`config.mk`:
```
export PLATFORM = asap7
export DESIGN_NAME = pdm_cic_decimator
export DESIGN_NICKNAME = d
export VERILOG_FILES = /design/src/rtl/pdm_cic_decimator.sv
export SDC_FILE = /design/constraint.sdc
export NUM_CORES = 1
export LEC_CHECK = 0
export ABC_AREA = 0
export ABC_CLOCK_PERIOD_IN_PS = 1320
export BUFFER_PORTS_ARGS = -buffer_cell BUFx2_ASAP7_75t_R
export CELL_PAD_IN_SITES_DETAIL_PLACEMENT = 1
export CELL_PAD_IN_SITES_GLOBAL_PLACEMENT = 2
export CORE_MARGIN = 1.5
export CORE_UTILIZATION = 43
export CORNER = TC
export DETAILED_ROUTE_END_ITERATION = 10
export PLACE_DENSITY = 0.89
export SETUP_SLACK_MARGIN = 40.0
export SLEW_MARGIN = 20
export SYNTH_ARGS = -nofsm -noshare
export SYNTH_HDL_FRONTEND = slang
export SYNTH_SLANG_ARGS = --single-unit
```
`constraint.sdc`:
```
# times in ps, capacitances in fF
create_clock -name clk_in -period 1320 [get_ports clk_in]
set_clock_uncertainty 15 [all_clocks]
set_input_delay 264 -clock clk_in [delete_from_list [all_inputs] [get_ports clk_in]]
set_output_delay 264 -clock clk_in [all_outputs]
set_load 2 [all_outputs]
```
`src/rtl/pdm_cic_decimator.sv`:
```
// PDM microphone front end: mic clock generation, bit capture, N-stage CIC decimation,
// saturation to OUT_WIDTH signed PCM and 3-bit volume scaling.
module pdm_cic_decimator #(
    parameter int CLK_DIV   = 32,
    parameter int ORDER     = 4,
    parameter int DEC_LOG2  = 8,
    parameter int OUT_WIDTH = 16
) (
    input  logic                 clk_in,
    input  logic                 rst_in,
    input  logic                 en_in,
    input  logic [2:0]           vol_in,
    input  logic                 mic_data_in,
    output logic                 mic_clk_out,
    output logic                 pdm_tick_out,
    output logic                 sample_valid_out,
    output logic [OUT_WIDTH-1:0] sample_out,
    output logic                 clip_out
);

    localparam int W     = ORDER * DEC_LOG2 + 2;
    localparam int SHIFT = ORDER * DEC_LOG2 + 1 - OUT_WIDTH;
    localparam int DIV_W = $clog2(CLK_DIV);
    localparam int SET_W = $clog2(ORDER + 1);

    localparam logic signed [W-1:0] SMAX = {{(W-OUT_WIDTH+1){1'b0}}, {(OUT_WIDTH-1){1'b1}}};
    localparam logic signed [W-1:0] SMIN = {{(W-OUT_WIDTH+1){1'b1}}, {(OUT_WIDTH-1){1'b0}}};

    logic                 w_clr;
    logic [DIV_W-1:0]     r_div;
    logic                 r_mic_clk;
    logic                 r_mic_clk_d;
    logic                 w_tick;
    logic signed [1:0]    r_bit;
    logic                 r_upd;
    logic [DEC_LOG2-1:0]  r_tcnt;
    logic                 r_dec;
    logic [SET_W-1:0]     r_settle;
    logic signed [W-1:0]  r_int [ORDER];
    logic signed [W-1:0]  r_dly [ORDER];
    logic signed [W-1:0]  w_din [ORDER];
    logic signed [W-1:0]  w_c;
    logic signed [W-1:0]  w_s;
    logic signed [OUT_WIDTH-1:0] w_sat;
    logic signed [OUT_WIDTH-1:0] w_vol;
    logic                 w_clip;
    logic [2:0]           w_sh;

    assign w_clr        = rst_in | ~en_in;
    assign w_tick       = r_mic_clk & ~r_mic_clk_d;
    assign mic_clk_out  = r_mic_clk;
    assign pdm_tick_out = w_tick;

    // Comb chain is evaluated combinationally on the strobe cycle so the scaled
    // sample can be registered in the same cycle (valid 3 cycles after the tick).
    always_comb begin
        logic signed [W-1:0] acc;
        acc = r_int[ORDER-1];
        for (int unsigned k = 0; k < ORDER; k++) begin
            w_din[k] = acc;
            acc      = acc - r_dly[k];
        end
        w_c    = acc;
        w_s    = w_c >>> SHIFT;
        w_clip = 1'b0;
        w_sat  = w_s[OUT_WIDTH-1:0];
        if (w_s > SMAX) begin
            w_sat  = SMAX[OUT_WIDTH-1:0];
            w_clip = 1'b1;
        end else if (w_s < SMIN) begin
            w_sat  = SMIN[OUT_WIDTH-1:0];
            w_clip = 1'b1;
        end
        w_sh  = 3'd7 - vol_in;
        w_vol = w_sat >>> w_sh;
    end

    always_ff @(posedge clk_in) begin
        if (w_clr) begin
            r_div            <= '0;
            r_mic_clk        <= 1'b0;
            r_mic_clk_d      <= 1'b0;
            r_bit            <= '0;
            r_upd            <= 1'b0;
            r_tcnt           <= '0;
            r_dec            <= 1'b0;
            r_settle         <= '0;
            sample_valid_out <= 1'b0;
            sample_out       <= '0;
            clip_out         <= 1'b0;
            for (int unsigned k = 0; k < ORDER; k++) begin
                r_int[k] <= '0;
                r_dly[k] <= '0;
            end
        end else begin
            r_div       <= (r_div == DIV_W'(CLK_DIV - 1)) ? '0 : r_div + 1'b1;
            r_mic_clk   <= (r_div < DIV_W'(CLK_DIV / 2));
            r_mic_clk_d <= r_mic_clk;

            r_upd <= w_tick;
            if (w_tick)
                r_bit <= mic_data_in ? 2'sd1 : -2'sd1;

            r_dec <= 1'b0;
            if (r_upd) begin
                // Integrators wrap in two's complement by design.
                r_int[0] <= r_int[0] + {{(W-2){r_bit[1]}}, r_bit};
                for (int unsigned k = 1; k < ORDER; k++)
                    r_int[k] <= r_int[k] + r_int[k-1];
                r_tcnt <= r_tcnt + 1'b1;
                r_dec  <= &r_tcnt;
            end

            sample_valid_out <= 1'b0;
            clip_out         <= 1'b0;
            if (r_dec) begin
                for (int unsigned k = 0; k < ORDER; k++)
                    r_dly[k] <= w_din[k];
                if (r_settle == SET_W'(ORDER)) begin
                    sample_valid_out <= 1'b1;
                    sample_out       <= w_vol;
                    clip_out         <= w_clip;
                end else begin
                    r_settle <= r_settle + 1'b1;
                end
            end
        end
    end

endmodule

```
Word-level counts from Yosys, hierarchy flattened
Memories as Yosys holds them, arrays and structs flattened.
Index checks and enable logic that the tools add are counted.

word-level totals
  flip-flop bits (word level) = 40
  RAM bits = 272
  bits of input ports = 7
  output and inout bits = 20
  word-level logic and storage cells = 75
  memories kept = 2

memories
  memory  depth  bits a word  read ports  clocked after memory_dff  write ports  RTL line  text
  r_dly   4      34           4           0                         4            40        logic signed [W-1:0] r_dly [ORDER];
  r_int   4      34           4           0                         4            39        logic signed [W-1:0] r_int [ORDER];

operators by class
  add/sub/neg operators = 12
  $lt $le $gt $ge = 3
  equality and inequality tests = 2
  shift-type cells = 1
  muxes and demuxes = 22
  bitwise operators = 15
  reductions and logical operators = 7

operators with widths
  kind                    count
  $mux W34                8
  $add A34 B34 Y34        4
  $sub A34 B34 Y34        4
  $mux W16                2
  $gt A17 B16 Y1 const B  1
  $lt A17 B16 Y1 const B  1
  $sshr A16 B3 Y16        1
  $mux W1                 11
  $or A1 B1 Y1            9
  $add A8 B1 Y8 const B   1
  $reduce_and A8 Y1       1
  $reduce_or A2 Y1        3
  $add A5 B1 Y5 const B   1
  $eq A5 B5 Y1 const B    1
  $lt A5 B5 Y1 const B    1
  $not A1 Y1              5
  $reduce_and A2 Y1       2
  $add A3 B1 Y3 const B   1
  $eq A3 B3 Y1 const B    1
  $reduce_or A3 Y1        1
  $sub A3 B3 Y3 const A   1
  $mux W2                 1
  $and A1 B1 Y1           1

Longest topological paths before layout
Gate-level depths: netlist of run 1.

  depth after elaboration = 8
  gate-level depth with buffers = 38
  mapped depth without buffers = 35

Worst setup path after synthesis of run 1
Ideal clock, no wire load.

  kind = flip-flop to flip-flop
  start point = memory r_int[3][0] (netlist bit)
  end point = register sample_out[9]
  setup time = 20.4 ps
  arrival = 1,213.7 ps
  data required time = 1,284.6 ps
  path slack = 70.8 ps
  stages on the path, launching flop included = 36
  path buffers = 2
  period minus slack after synthesis = 1,249.2 ps
  path through = DFFHQNx1 > BUFx2 > AND2x2 > FAx1 > INVx1 > FAx1 > FAx1 > FAx1 > INVx1 > FAx1 > MAJx2 > MAJx2 > OAI21x1 > AOI211x1 > AO211x2 > AOI211x1 > OR4x1 > AND3x1 > OR5x1 > NAND2x1 > MAJx2 > MAJx2 > INVx1 > FAx1 > XNOR2x2 > INVx1 > OA21x2 > AND4x1 > AO221x1 > AO21x2 > XOR2x2 > AND2x2 > BUFx6f > AO222x2 > OA33x2 > NAND2x2

RTL lines
  what                    RTL line  text
  start: declaration      39
  end signal: assignment  121       sample_out <= w_vol;
  end: declaration        17        output logic [OUT_WIDTH-1:0] sample_out,

==> impl_metrics.ini, run 1 <==
[clock_network]
ctsHoldBuffers = 0
ctsRootBufferMaster = BUFx8
cts_buffers = 22
tritoncts = built
htreeDepth = 1
clk_pin_slew_ps = 17
insertion_delay_ps = 103
clockBufferDepth = 3
cts_sinks = 312

[timing]
worst_slew_pin_slew_ps = 250.0
setup_viol = 0
min_period_ps = 1244
period_share = 0.9426
relSlewSlack = 0.2188
slew_violations = 0
fmax_mhz = 803.7
rsz0062_at_grt = false
hold_violations = 0

[synthesis]
ys_types = 56
yosysWarningCount = 1
syn_area_per_cell_sq_um = 0.1210
synth_seq_cells = 312
synthesis.nets = 3966
synth-async-reset-ratio = 0
ys_seq_area_frac = 0.1907
syn-cell-area_sq_um = 477.1
synth_ff_type = DFFHQNx1
syn_inst = 3942

[pwr]
p_comb_frac = 0.041
power_density_nw_per_um2 = 1147
p_sw_mw = 0.1336
p_int_mw = 0.4205
ir_drop_mv = 0.9045
p_leak_nw = 559.2
clockPowerShare = 0.451
switching_share = 0.2408
seqPwrFrac = 0.508

[cells_and_area]
multi_input_area_sq_um = 354.8
area_delta_synth_final_pct = 1.360
seq_area_sq_um = 91.20
diodes = 0
drive_gt1_frac = 0.3842
post-route-util = 0.4413
layout.nets = 3811
fin_area_sq_um = 483.6
fillerInstances = 6997

[global_route]
grt_usage = 0.08606
grt-ovfl-total = 0
grt_pass1_vias = 31960
grt_pass1_wl_um = 15610
grt_max_degree = 107

[placed_design]
gp_congestion = 0.5599
hpwl_um = 7298
place_area_sq_um = 469.7
numPortBuffers = 26

[route]
via_per_inst = 8.418
dr_total_vias = 34590
drtIter0Drc = 909
wire_per_inst_um = 2.370
detail-route-antenna-nets = 0
drt_wl_total_um = 9739
drt-pass1-iter-count = 4
drc = 0

[worst_setup_path]
arrival_ps = 1310
r2r_end = sample_out[9]
ff2ff_path_depth = 35
cp_data_required_time_ps = 1386
max_stage_delay_ps = 65
reg2reg_slack_ps = 76
worst_setup_path_end_kind = flop
critPathMaxFanout = 9
crit_path_start_kind = flop
reg2reg_from = r_dly[0][6]
slowest_stage = DFFHQNx1
worstSetupPathType = flop to flop
critPathMostFrequentCell = BUFx3

[die]
initial_core_util = 0.4354
die_w_um = 36.31
io_pins = 27
fp.dieH_um = 36.31
rows = 122
core_area_sq_um = 1096
dieArea_sq_um = 1318

[flow_run]
maxCapViolations = 0

[hold_path]
hold_class = flop to flop
min_to = r_dec
hp-start = r_tcnt[7]
hold_depth = 2

[outcome]
status = finished clean
-- cell usage in the layout (no fill, tap or decap), drive strengths merged, types with 84 or more instances in the layout --
cell / instances
AO21: 216
NOR2: 106
AND2: 262
OAI21: 183
MAJ: 148
OA211: 195
OA21: 149
OR3: 229
AND4: 84
BUF: 128
INV: 236
DFFHQN: 312
NAND2: 313
AND3: 247
XNOR2: 253
OR2: 104
-- power groups by stage --
stage	combinational [mW]	sequential, mW	clock, mW
after floorplan	0.0208	0.291	0
after detailed placement	0.0222	0.291	0
after global routing	0.0239	0.281	0.265
after CTS	0.0223	0.282	0.255
final	0.0228	0.282	0.250
after global placement	0.0221	0.291	0
-- worst max-delay path by stage --
stage                            from             to  cells after the start
final                     r_dly[0][6]  sample_out[9]                     35
after global routing      r_dly[0][0]  sample_out[9]                     37
after floorplan           r_int[3][0]  sample_out[9]                     35
after CTS                 r_int[3][4]  sample_out[5]                     34
after global placement    r_dly[0][0]  sample_out[6]                     34
after detailed placement  r_dly[0][0]  sample_out[6]                     34
-- synth_stat cells (all sizes together) (5+ instances only) --
cell | n | share of area
XNOR2 | 253 | 0.085
AOI211 | 51 | 0.019
OAI22 | 7 | 0.0021
OR3 | 229 | 0.042
AND3 | 247 | 0.045
OR5 | 23 | 0.0056
DFFHQN | 312 | 0.19
XOR2 | 74 | 0.025
AOI22 | 25 | 0.0076
NAND2 | 313 | 0.058
FA | 17 | 0.0073
AO22 | 35 | 0.0097
OR4 | 67 | 0.014
AO211 | 30 | 0.015
OA31 | 15 | 0.0069
AND5 | 16 | 0.0046
OR2 | 104 | 0.019
NOR2 | 106 | 0.019
OA33 | 5 | 0.0015
AND4 | 84 | 0.018
AO21 | 216 | 0.040
NAND3 | 24 | 0.0081
OA211 | 195 | 0.048
OAI21 | 183 | 0.045
AND2 | 262 | 0.048
NOR3 | 23 | 0.0077
OA221 | 5 | 0.0024
AOI221 | 15 | 0.0064
OA21 | 149 | 0.032
MAJ | 148 | 0.041
AO32 | 30 | 0.0074
AO221 | 61 | 0.019
BUF | 276 | 0.045
OA22 | 15 | 0.0046
INV | 229 | 0.021
AO31 | 21 | 0.010
AOI21 | 66 | 0.016
AO222 | 7 | 0.0026
-- layout make-up --
type | instances | share of cell area
clock inverters | 9 | 0.003015
multi-input cells | 3125 | 0.7337
flip-flops and latches | 312 | 0.1886
repair buffers | 97 | 0.01857
inverters | 229 | 0.02104
clock buffers | 31 | 0.01661
well taps | 306 | 0.01845
-- critical path: cells and delay by family, from the launching register on --
family,cells,cell delay (ps)
compound gates,12,414
xor+xnor,2,72
fa+ha+maj,3,97
buf+inv,7,152
flops,1,65
simple gates,11,400
-- cell families after synthesis --
group,count (synthesis),synth area share
XOR/XNOR,327,0.1101
buffers and inverters,505,0.06622
adder cells (fa/ha/maj),165,0.04798
flip-flops,312,0.1907
AND/OR/NAND/NOR,1498,0.2898
AO/OA/AOI/OAI,1135,0.2952
-- routing by layer --
metal	part of all wire	routed length, um	global-route usage	vias up
M7	0	0	0	-
M3	0.54	5290	0.1965	824
M2	0.41	3995	0.1985	19810
M1	-	-	-	13870
M5	0.011	107	0.007678	0
M6	0	0	0	0
M4	0.035	345	0.008188	78
-- sequential cells by signal, indices dropped and copies added (netlist names), 2 cells and up --
register / flops
r_dly: 136
r_int: 136
sample_out: 16
r_tcnt: 8
r_div: 5
r_settle: 3
r_bit: 2
-- metrics by stage --
stage	cells	setup TNS [ps]	power, mW	setup WS (ps)	hold WS, ps
finish	4109	0	0.5547	75.75	39.86
global route	4109	0	0.5693	36.42	42.27
floorplan	3942	0	0.3116	70.83	38.19
CTS	4077	0	0.5597	40.13	39.82
global placement	4031	-88.05	0.3133	-19.63	43.22
detailed placement	4031	-281.5	0.3134	-34.90	43.79
-- what timing repair did --
action / 4_1_cts / 5_1_grt
gates resized for setup: 3 / 20
gates cloned: 0 / 0
setup buffers: 6 / 31
pin swaps: 10 / 22
setup endpoints to repair: 16 / 15
endpoints found under the hold margin: 0 / 0
Note: power is estimated with default switching activity, not from simulation.
==> inputs of run 2 (changes only) <==
--- a/config.mk
+++ b/config.mk
@@ -13,7 +13,9 @@
 export CORE_MARGIN = 1.5
 export CORE_UTILIZATION = 43
 export CORNER = TC
+export CTS_BUF_LIST = BUFx4_ASAP7_75t_R BUFx8_ASAP7_75t_R BUFx16f_ASAP7_75t_R
 export DETAILED_ROUTE_END_ITERATION = 10
+export MAX_ROUTING_LAYER = M5
 export PLACE_DENSITY = 0.89
 export SETUP_SLACK_MARGIN = 40.0
 export SLEW_MARGIN = 20
==> run 2 against run 1 <==
Net effect:
- sequential cell count is the same
- clock power about the same
- sequential share of layout area rose by 0.071 points
- power down 0.25%
- count of clock-buffer cells in the layout shrank 2
- core utilization shrank 0.22 points
- sequential power is essentially flat
- die area is the same
- hold slack better by 2.4 ps
- final cell count is 0.56% lower
- highest routed layer unchanged
==> impl_metrics.ini, run 2 (same netlist as run 1, synthesis figures left out) <==
[outcome]
status = finished clean

[global_route]
grt_pass1_wl_um = 15510
grt-ovfl-total = 0
grt_use_m3 = 0.1940
grt_pass1_vias = 31760
grt_usage = 0.1109
grt_max_degree = 131
use_m4 = 0.006852
m2_usage = 0.1977
busiest_layer = M2

[cells_and_area]
multi_input_area_sq_um = 355.0
diodes = 0
area_delta_synth_final_pct = 0.8527
layout.nets = 3788
final_common_cell = NAND2x1
fillerInstances = 6978
instances_no_fill = 4086
top_regs = r_dly (136), r_int (136), sample_out (16)
post-route-util = 0.4391
seq_area_sq_um = 91.08
layout_common_cells = NAND2x1, DFFHQNx1, AND2x2, XNOR2x2, AND3x1
drive_gt1_frac = 0.3770

[timing]
fmax_mhz = 801.3
rsz0062_at_grt = false
period_share = 0.9454
relSlewSlack = 0.1752
worst_slew_pin_slew_ps = 263.9
slew_violations = 0
min_period_ps = 1248
setup_viol = 0
hold_violations = 0
tns_ps = 0

[clock_network]
tritoncts = built
insertion_delay_ps = 101
clockBufferDepth = 3
ctsRootBufferMaster = BUFx8
htreeDepth = 1
cts_sinks = 312
cts_buffers = 22
ctsHoldBuffers = 0
clk_pin_slew_ps = 16

[pwr]
seqPwrFrac = 0.509
power_density_nw_per_um2 = 1150
ir_drop_mv = 0.8878
p_sw_mw = 0.1329
switching_share = 0.2402
p_leak_nw = 553.3
clockPowerShare = 0.450
p_int_mw = 0.4198
p_comb_frac = 0.041
power_mw = 0.5532

[placed_design]
hpwl_um = 7231
gp_congestion = 0.6062
placed_cells = 4030
numPortBuffers = 26

[route]
drc = 0
drtIter0Drc = 862
wire_per_inst_um = 2.354
via_per_inst = 8.368
dr_total_vias = 34190
drt_wl_total_um = 9620
detail-route-antenna-nets = 0
drt-pass1-iter-count = 5

[worst_setup_path]
worstSetupPathType = flop to flop
crit_path_start_kind = flop
max_stage_delay_ps = 74
slowest_stage = DFFHQNx2
worst_setup_path_end_kind = flop
critPathTopFamily = compound AO/OA/AOI/OAI gates
arrival_ps = 1322
cp_num_buf_inv = 4
cp_data_required_time_ps = 1394
critPathMaxFanout = 9

[die]
initial_core_util = 0.4354
die_w_um = 36.31
dieArea_sq_um = 1318
rows = 122
core_area_sq_um = 1096
fp.dieH_um = 36.31
io_pins = 27

[hold_path]
hold_class = flop to flop

[flow_run]
maxCapViolations = 0
==> run 2: cell types whose count changed in the layout (fill, tap and decap cells not counted), moves of 3 or more <==
cell	before	now
BUFx2	29	26
INVx1	220	224
BUFx8	3	6
DFFHQNx2	11	3
BUFx3	61	38
INVx3	6	2
DFFHQNx1	299	307
==> run 2: final timing paths <==
check / end / startpoint / slack, ps / cells after the start
hold reg to reg: mic_clk_out / r_div[4] / 42 / 1
setup / recovery: sample_out[2] / r_int[3][5] / 72 / 33
setup reg to reg: sample_out[2] / r_int[3][5] / 72 / 33
hold / removal: mic_clk_out / r_div[4] / 42 / 1
==> run 2: layer usage <==
| metal | share of wire | up-vias | wire length (um) |
|---|---|---|---|
| M1 | - | 13830 | - |
| M2 | 0.41 | 19480 | 3976 |
| M3 | 0.54 | 806 | 5185 |
| M4 | 0.037 | 76 | 356 |
| M5 | 0.011 | 0 | 102 |
| M6 | 0 | 0 | 0 |
| M7 | 0 | - | 0 |
==> run 2: area by class of cell <==
cell class,count,area share
flip-flops and latches,312,0.1893
well taps,306,0.01854
multi-input cells,3126,0.7379
inverters,229,0.02103
repair buffers,73,0.01364
clock inverters,11,0.003000
clock buffers,29,0.01661
==> run 2: what timing repair did <==
item,in CTS,in global routing
setup buffers,3,11
cloned,0,2
pin swaps,4,13
resized for setup,2,11
setup endpoints to repair,15,15
==> run 2: stage by stage <==
stage               setup WS, ps  hold WS [ps]  instance area (sq um)
global route               38.02         42.48                  481.2
detailed placement        -26.28         42.92                  469.8
floorplan                  70.83         38.19                  477.1
finish                     72.09         42.24                  481.2
global placement          -19.13         42.43                  469.8
CTS                        41.33         40.74                  479.6
==> run 2: power by group through the flow <==
stage	logic, mW	registers, mW	clock network, mW
3_3_place_gp	0.0221	0.291	0
5_1_grt	0.0236	0.281	0.263
3_5_place_dp	0.0222	0.291	0
4_1_cts	0.0223	0.282	0.254
2_1_floorplan	0.0208	0.291	0
6_report	0.0224	0.282	0.249
